$ cat src/rtl/addsub_slice_sequencer.sv
// addsub_slice_sequencer
// Time-multiplexes one shared N-bit add/sub slice over a W = N*SLICES operand.
// Two modes:
//   - mode = 0: full-width. Carry/borrow is chained from slice 0 (LSB) upward.
//   - mode = 1: SIMD. Each slice is an independent lane with its own add/sub select.
// One slice is processed per cycle. The result is held in DONE until it is consumed.
// Optional build macro ADDSUB_SEQ_OVF_EN adds the res_ovf signed-overflow output
// for full-width operations.
module addsub_slice_sequencer #(
  parameter int N      = 4,
  parameter int SLICES = 4,
  localparam int W     = N * SLICES
) (
  input  logic              clk,
  input  logic              rst,
  input  logic              start_valid,
  output logic              start_ready,
  input  logic              mode,
  input  logic              mode_func,
  input  logic [SLICES-1:0] func_lanes,
  input  logic [W-1:0]      op_a,
  input  logic [W-1:0]      op_b,
  input  logic              cin,
  output logic              slc_mode,
  output logic              slc_mode_func,
  output logic              slc_func,
  output logic [N-1:0]      slc_a,
  output logic [N-1:0]      slc_b,
  output logic              slc_c,
  input  logic [N+1:0]      slc_result,
  output logic              res_valid,
  input  logic              res_ready,
  output logic [W-1:0]      res_data,
  output logic [SLICES-1:0] lane_flags
`ifdef ADDSUB_SEQ_OVF_EN
  ,
  output logic              res_ovf
`endif
);

  localparam int KW = (SLICES > 1) ? $clog2(SLICES) : 1;
  localparam logic [KW-1:0] K_LAST = KW'(SLICES - 1);

  localparam logic [1:0] S_IDLE = 2'd0;
  localparam logic [1:0] S_RUN  = 2'd1;
  localparam logic [1:0] S_DONE = 2'd2;

  logic [1:0]        state;
  logic [KW-1:0]     k;
  logic              mode_lat;
  logic              mf_lat;
  logic [SLICES-1:0] fl_lat;
  logic [W-1:0]      a_lat;
  logic [W-1:0]      b_lat;
  logic              cin_lat;
  logic              carry;
  logic              cur_sub;
  logic              flag;

  // Carry out of an add is bit N.
  // A subtract borrows when the signed N+2-bit result is negative.
  function automatic logic slice_flag(input logic sub, input logic [N+1:0] r);
    return sub ? r[N+1] : r[N];
  endfunction

`ifdef ADDSUB_SEQ_OVF_EN
  // Two's-complement overflow of the full-width result, taken from the MSBs.
  function automatic logic signed_ovf(input logic sub, input logic a_msb,
                                      input logic b_msb, input logic r_msb);
    if (sub) return (a_msb != b_msb) && (r_msb != a_msb);
    else     return (a_msb == b_msb) && (r_msb != a_msb);
  endfunction
`endif

  assign start_ready = (state == S_IDLE);
  assign res_valid   = (state == S_DONE);

  // Select the op for the current slice and extract its carry/borrow flag.
  always_comb begin
    cur_sub = mode_lat ? fl_lat[k] : mf_lat;
    flag    = slice_flag(cur_sub, slc_result);
  end

  // Drive the shared slice only while running; hold it at zero otherwise.
  always_comb begin
    slc_mode      = 1'b0;
    slc_mode_func = 1'b0;
    slc_func      = 1'b0;
    slc_a         = '0;
    slc_b         = '0;
    slc_c         = 1'b0;
    if (state == S_RUN) begin
      slc_mode      = mode_lat;
      slc_mode_func = mf_lat;
      slc_func      = fl_lat[k];
      slc_a         = a_lat[k*N +: N];
      slc_b         = b_lat[k*N +: N];
      if (!mode_lat) slc_c = (k == '0) ? cin_lat : carry;
    end
  end

  // Sequencer FSM: latch request, walk slices LSB first, hold result until consumed.
  always_ff @(posedge clk or posedge rst) begin
    if (rst) begin
      state      <= S_IDLE;
      k          <= '0;
      mode_lat   <= 1'b0;
      mf_lat     <= 1'b0;
      fl_lat     <= '0;
      a_lat      <= '0;
      b_lat      <= '0;
      cin_lat    <= 1'b0;
      carry      <= 1'b0;
      res_data   <= '0;
      lane_flags <= '0;
`ifdef ADDSUB_SEQ_OVF_EN
      res_ovf    <= 1'b0;
`endif
    end else begin
      case (state)
        S_IDLE: begin
          if (start_valid) begin
            mode_lat   <= mode;
            mf_lat     <= mode_func;
            fl_lat     <= func_lanes;
            a_lat      <= op_a;
            b_lat      <= op_b;
            cin_lat    <= cin;
            carry      <= 1'b0;
            res_data   <= '0;
            lane_flags <= '0;
            k          <= '0;
`ifdef ADDSUB_SEQ_OVF_EN
            res_ovf    <= 1'b0;
`endif
            state      <= S_RUN;
          end
        end
        S_RUN: begin
          res_data[k*N +: N] <= slc_result[N-1:0];
          lane_flags[k]      <= flag;
          carry              <= flag;
          if (k == K_LAST) begin
            k     <= '0;
            state <= S_DONE;
`ifdef ADDSUB_SEQ_OVF_EN
            res_ovf <= mode_lat ? 1'b0
                     : signed_ovf(mf_lat, a_lat[W-1], b_lat[W-1], slc_result[N-1]);
`endif
          end else begin
            k <= k + KW'(1);
          end
        end
        S_DONE: begin
          if (res_ready) state <= S_IDLE;
        end
        default: state <= S_IDLE;
      endcase
    end
  end

endmodule

$ cat config.mk
export PLATFORM = ihp-sg13g2
export DESIGN_NAME = addsub_slice_sequencer
export DESIGN_NICKNAME = d
export VERILOG_FILES = /design/src/rtl/addsub_slice_sequencer.sv
export SDC_FILE = /design/constraint.sdc
export NUM_CORES = 1
export LEC_CHECK = 0
export BUFFER_PORTS_ARGS = -buffer_cell sg13g2_buf_1
export CAP_MARGIN = 10
export CORE_MARGIN = 22
export CORE_UTILIZATION = 52
export CTS_BUF_LIST = sg13g2_buf_8 sg13g2_buf_16
export DETAILED_ROUTE_END_ITERATION = 16
export PLACE_DENSITY = 0.9
export SYNTH_ARGS = -nofsm -noshare
export SYNTH_HDL_FRONTEND = slang
export SYNTH_SLANG_ARGS = --single-unit
$ cat constraint.sdc
create_clock -name clk -period 2.3 [get_ports clk]
set_clock_uncertainty 0.15 [all_clocks]
set_input_delay 0.46 -clock clk [delete_from_list [all_inputs] [get_ports clk]]
set_output_delay 0.46 -clock clk [all_outputs]
set_load 0.1 [all_outputs]
==> results.py, run 1 <==
metrics = {
    "cts": {
        "clk_pin_slew_ns": 0.03,
        "cts_sinks": 64,
        "cts_buffers": 17,
        "cts_hold_buf": 0,
        "htree_levels": 4,
        "cts_max_path_buffers": 2,
        "cts_resized": 0,
        "root_buffer": "buf_8",
        "clk_latency_ns": 0.29,
        "cts_setup_buffers": 0,
        "cts_tree": "built",
    },
    "floorplan": {
        "rows": 26,
        "design.core.area_mm2": 0.009812,
        "die_h_um": 144.2,
        "num_tap_cells": 0,
        "io_pins": 83,
        "dieArea_mm2": 0.02080,
        "die_x_um": 144.2,
        "start_util_pct": 53.22,
    },
    "cells_and_area": {
        "fin_nets": 397,
        "finalCoreUtilization_pct": 67.88,
        "drive_above_1_share_pct": 8.092,
        "syn_to_final_growth_pct": 27.55,
        "antenna_cells": 0,
    },
    "detailed_routing": {
        "top_layer_used": "Metal5",
        "first_pass_iters": 4,
        "drt-total-wl_mm": 10.54,
        "wl_per_cell_um": 30.47,
        "drcViolationCount": 0,
        "wl_metal4_um": 314,
        "wl_metal3_mm": 4.193,
        "wl_metal2_mm": 6.024,
        "drt_iter0_drc": 89,
        "ant_nets": 0,
        "vias_per_cell": 6.188,
        "route.vias.total": 2141,
    },
    "timing": {
        "finalHoldViolCount": 0,
        "slew_viol_final": 0,
        "period_share_pct": 90.72,
        "rsz0062_at_grt": "no",
        "fmax_ghz": 0.4793,
        "fin_crit_ns": 2.087,
        "tightest_slew_ns": 0.4343,
        "tns_ns": 0,
        "drv_fanout": 1,
        "relSlewSlack_pct": 82.68,
        "setup_viol": 0,
    },
    "global_routing": {
        "antenna_found_initial": 0,
        "grt_pass1_wl_mm": 16.34,
        "grt_max_degree": 17,
        "grt-ovfl-total": 0,
        "globalRouteTotalUtil_pct": 7.158,
        "grt_pass1_vias": 2295,
    },
    "logic_synthesis": {
        "ys_types": 22,
        "synthesis.nets": 279,
        "yosysTopAreaCell": "dfrbpq_1",
        "syn_inst": 230,
        "yosysTopAreaCellShare_pct": 60.05,
        "yosysWarnings": 1,
        "synth_area_mm2": 0.005222,
        "avgSynthCellArea_um2": 22.70,
        "synthTopCellsByArea": "dfrbpq_1, mux2_1, mux4_1",
        "yosysSeqAreaShare_pct": 60.05,
        "synth_seq_cells": 64,
    },
    "placed_design": {
        "gp_congestion": 0.5196,
        "port_buffers": 82,
        "hpwl_mm": 8.421,
    },
    "pwr": {
        "switching_share_pct": 34.58,
        "clock_power_share_pct": 23.0,
        "p_per_area_mw_per_mm2": 918.1,
        "p_int_mw": 4.000,
        "pwr-share-comb_pct": 37.4,
        "p_sw_mw": 2.115,
        "power_mw": 6.115,
        "irDropWorstVdd_mv": 8.657,
        "p_seq_share_pct": 39.6,
        "p_leak_nw": 254.3,
    },
    "status": {
        "violations": "fanout limit",
        "status": "finished with violations",
    },
    "setup_path": {
        "crit_path_end_kind": "output pin",
        "crit_type": "reg2out",
        "cp.arrival_ns": 1.48,
        "cp_cell_sequence": "buf_1 > mux2_1 > nand2b_1 > a21oi_1 > buf_2",
        "critPathMaxFanout": 8,
        "required_ns": 1.69,
        "start_kind": "flop",
        "cp_slowest_cell": "dfrbpq_1",
        "max_stage_delay_ns": 0.31,
    },
    "min_path": {
        "hold_path_class": "reg2reg",
    },
    "run": {
        "cap_violations": 0,
    },
}
==> cell usage after synthesis, drive strengths merged <==
master,instances
or2,1
and2,15
a21oi,3
a22oi,11
o21ai,15
nor3,1
inv,21
a221oi,1
mux2,43
nand2,16
a21o,3
nor2b,5
nand3,1
nand2b,4
nand3b,1
mux4,8
dfrbpq,64
buf,10
nor2,7
==> stage by stage <==
| stage | hold WS [ns] | area, µm² | worst slack (ns) | cells |
|---|---|---|---|---|
| 2_1_floorplan | 0.1136 | 5222 | 0.1956 | 230 |
| 3_3_place_gp | 0.1207 | 5911 | 0.5478 | 329 |
| 3_5_place_dp | 0.1243 | 5911 | 0.5374 | 329 |
| 4_1_cts | 0.1315 | 6661 | 0.2024 | 346 |
| 5_1_grt | 0.1465 | 6661 | 0.1266 | 346 |
| 6_report | 0.1268 | 6661 | 0.2134 | 346 |
==> metal layers <==
metal	vias to the layer above	track usage [%]
Metal1	1094	-
Metal2	986	19.70
Metal5	-	0
Metal4	2	0
Metal3	59	10.15
==> power groups by stage <==
stage	combinational [mW]	clock (mW)	sequential, mW
2_1_floorplan	1.52	0	2.76
3_3_place_gp	2.23	0	2.41
3_5_place_dp	2.28	0	2.44
4_1_cts	2.30	1.42	2.43
5_1_grt	2.41	1.46	2.47
6_report	2.29	1.41	2.42
==> cells in the final DEF (no fill, tap or decap), drive strengths merged <==
cell,n
nand3b,1
nand3,1
a221oi,1
mux2,43
and2,15
nor2b,5
a21oi,3
nand2b,4
nor2,7
nand2,16
mux4,8
dfrbpq,64
o21ai,15
inv,21
buf,126
a22oi,11
or2,1
a21o,3
nor3,1
==> final cells by class <==
class / instances / area [µm²]
fillers: 427 / 3152
repair buffers: 109 / 814.7
inverters: 21 / 114.3
flip-flops and latches: 64 / 3135
clock buffers: 17 / 749.3
multi-input cells: 135 / 1847
==> sequential cells by signal, summed over array words and instances (netlist names) <==
register and cells:
fl_lat 4, lane_flags 4, mode_lat 1, carry 1, a_lat 16, cin_lat 1
res_data 16, mf_lat 1, state 2, k 2, b_lat 16
==> kinds of logic after synthesis <==
| group | count (synthesis) | synth area share (%) |
|---|---|---|
| mux | 51 | 20.81 |
| flops | 64 | 60.05 |
| simple gates | 51 | 8.131 |
| buf+inv | 31 | 4.587 |
| compound gates | 33 | 6.421 |
==> critical path: cells and delay by family, from the launching register on <==
family                 cells  cell delay, ns
AO/OA/AOI/OAI              1            0.09
buffers and inverters      2            0.53
flip-flops                 1            0.31
multiplexers               1            0.18
AND/OR/NAND/NOR            1            0.08
==> path summary, 6_finish.rpt <==
kind	depth (start not counted)	slack, ns	startpoint	to
max in group asynchronous	4	1.15	rst	b_lat[6]
setup reg to reg	5	0.60	k[0]	carry
hold reg to reg	2	0.13	res_data[7]	res_data[7]
hold / removal	2	0.13	res_data[7]	res_data[7]
min in group asynchronous	2	0.31	rst	a_lat[14]
setup / recovery	5	0.21	k[0]	slc_func
Note: power is estimated with default switching activity, not from simulation.
==> inputs of run 2 (changes only) <==
--- a/config.mk
+++ b/config.mk
@@ -8,10 +8,9 @@
 export BUFFER_PORTS_ARGS = -buffer_cell sg13g2_buf_1
 export CAP_MARGIN = 10
 export CORE_MARGIN = 22
-export CORE_UTILIZATION = 52
-export CTS_BUF_LIST = sg13g2_buf_8 sg13g2_buf_16
+export CORE_UTILIZATION = 40
 export DETAILED_ROUTE_END_ITERATION = 16
-export PLACE_DENSITY = 0.9
+export PLACE_DENSITY = 0.74
 export SYNTH_ARGS = -nofsm -noshare
 export SYNTH_HDL_FRONTEND = slang
 export SYNTH_SLANG_ARGS = --single-unit
==> run 2 against run 1 <==
  * Hold slack improved by 0.0022 ns
  * Worst setup slack improved by 0.083 ns
  * Global-route usage fell by 1.3 points
  * Sequential power barely moved
  * Die area rose by 20%
  * The flow still finishes with violations (fanout limit)
  * Highest routed layer is now Metal4
  * Clock-buffer cell count did not move
  * Sequential share of layout area rose by 2.8 points
==> results.py, run 2 (synthesis gave the netlist of run 1 again) <==
metrics = {
    "cells_and_area": {
        "top_regs": "a_lat: 16 flops, b_lat: 16 flops, res_data: 16 flops",
        "fin_nets": 395,
        "mostFrequentLayoutCells": "buf_1, dfrbpq_1, mux2_1",
        "layout_commonest_cell": "buf_1",
        "syn_to_final_growth_pct": 20.36,
        "antenna_cells": 0,
        "drive_above_1_share_pct": 8.430,
        "fin_cells": 344,
    },
    "timing": {
        "period_share_pct": 87.11,
        "slew_viol_final": 0,
        "fin_crit_ns": 2.004,
        "fmax_ghz": 0.4991,
        "rsz0062_at_grt": "no",
        "finalHoldViolCount": 0,
        "tns_ns": 0,
        "relSlewSlack_pct": 82.47,
        "drv_fanout": 1,
        "setup_viol": 0,
        "tightest_slew_ns": 0.4396,
    },
    "detailed_routing": {
        "first_pass_iters": 4,
        "wl_per_cell_um": 29.54,
        "ant_nets": 0,
        "top_layer_used": "Metal4",
        "wl_metal2_mm": 5.896,
        "drt-total-wl_mm": 10.16,
        "vias_per_cell": 5.869,
        "drcViolationCount": 0,
        "route.vias.total": 2019,
        "wl_metal4_um": 139,
        "wl_metal3_mm": 4.127,
        "drt_iter0_drc": 83,
    },
    "placed_design": {
        "dp.cells": 327,
        "port_buffers": 82,
        "gp_congestion": 0.5033,
        "hpwl_mm": 8.281,
    },
    "floorplan": {
        "rows": 30,
        "io_pins": 83,
        "num_tap_cells": 0,
        "dieArea_mm2": 0.02504,
        "start_util_pct": 40.48,
        "die_h_um": 158.3,
        "design.core.area_mm2": 0.01290,
        "die_x_um": 158.3,
    },
    "setup_path": {
        "cp_cell_sequence": "buf_2 > mux2_1 > nand2b_1 > a21oi_1 > buf_2",
        "crit_type": "reg2out",
        "cp_slowest_cell": "dfrbpq_1",
        "crit_path_end_kind": "output pin",
        "start_kind": "flop",
        "required_ns": 1.69,
        "max_stage_delay_ns": 0.31,
        "cp.arrival_ns": 1.39,
        "crit_path_frequent_cell": "buf_2",
        "critPathMaxFanout": 7,
    },
    "status": {
        "violations": "fanout limit",
        "status": "finished with violations",
    },
    "pwr": {
        "irDropWorstVdd_mv": 6.396,
        "p_leak_nw": 451.8,
        "power_mw": 5.467,
        "p_per_area_mw_per_mm2": 869.8,
    },
    "global_routing": {
        "globalRouteTotalUtil_pct": 5.852,
        "grt_pass1_wl_mm": 15.36,
        "grt-ovfl-total": 0,
        "grt_pass1_vias": 2236,
        "grt_max_degree": 17,
        "antenna_found_initial": 0,
    },
    "cts": {
        "clk_pin_slew_ns": 0.03,
        "cts_hold_buf": 0,
        "cts_buffers": 17,
        "cts_max_path_buffers": 2,
        "cts_setup_buffers": 0,
        "cts_resized": 0,
        "cts_sinks": 64,
        "root_buffer": "buf_4",
        "cts_tree": "built",
        "clk_latency_ns": 0.33,
        "htree_levels": 4,
    },
    "min_path": {
        "hold_path_class": "reg2reg",
    },
    "run": {
        "cap_violations": 0,
    },
}
[run 2: worst paths after layout]
check | slack, ns | cells past startpoint | to | startpoint
worst max-delay path | 0.30 | 5 | slc_func | k[0]
worst min-delay path | 0.13 | 2 | res_data[10] | res_data[10]
worst max register to register | 0.70 | 5 | lane_flags[3] | k[0]
worst min register to register | 0.13 | 2 | res_data[10] | res_data[10]
max in group asynchronous | 1.18 | 4 | mode_lat | rst
min in group asynchronous | 0.30 | 2 | a_lat[3] | rst
[run 2: layer usage]
metal,track usage (%),vias up
Metal1,-,1081
Metal4,0,0
Metal5,0,-
Metal2,15.88,917
Metal3,8.445,21
[run 2: metrics by stage]
stage          instance area [µm²]  utilization (%)  hold WS, ns  setup slack, ns
2_1_floorplan                 5222                -       0.1136           0.1956
3_3_place_gp                  5893            45.68       0.1202           0.6288
3_5_place_dp                  5893            45.68       0.1250           0.6257
4_1_cts                       6285            48.72       0.1333           0.2647
5_1_grt                       6285            48.72       0.1416           0.1859
6_report                      6285            48.72       0.1290           0.2965
[run 2: cell type report]
type / instances / area, µm²
fillers: 736 / 6615
repair buffers: 107 / 796.5
multi-input cells: 135 / 1847
inverters: 21 / 114.3
flip-flops and latches: 64 / 3135
clock buffers: 17 / 391.9
[run 2: critical path: cells and delay by family, from the launching register on]
family	cells	cell delay [ns]
buf+inv	2	0.46
flops	1	0.31
mux	1	0.15
compound gates	1	0.08
simple gates	1	0.06
[run 2: power breakdown]
group | switching [mW] | internal (mW)
clock | 0.289 | 0.522
sequential | 0.190 | 2.21
combinational | 1.51 | 0.744
total | 1.99 | 3.48
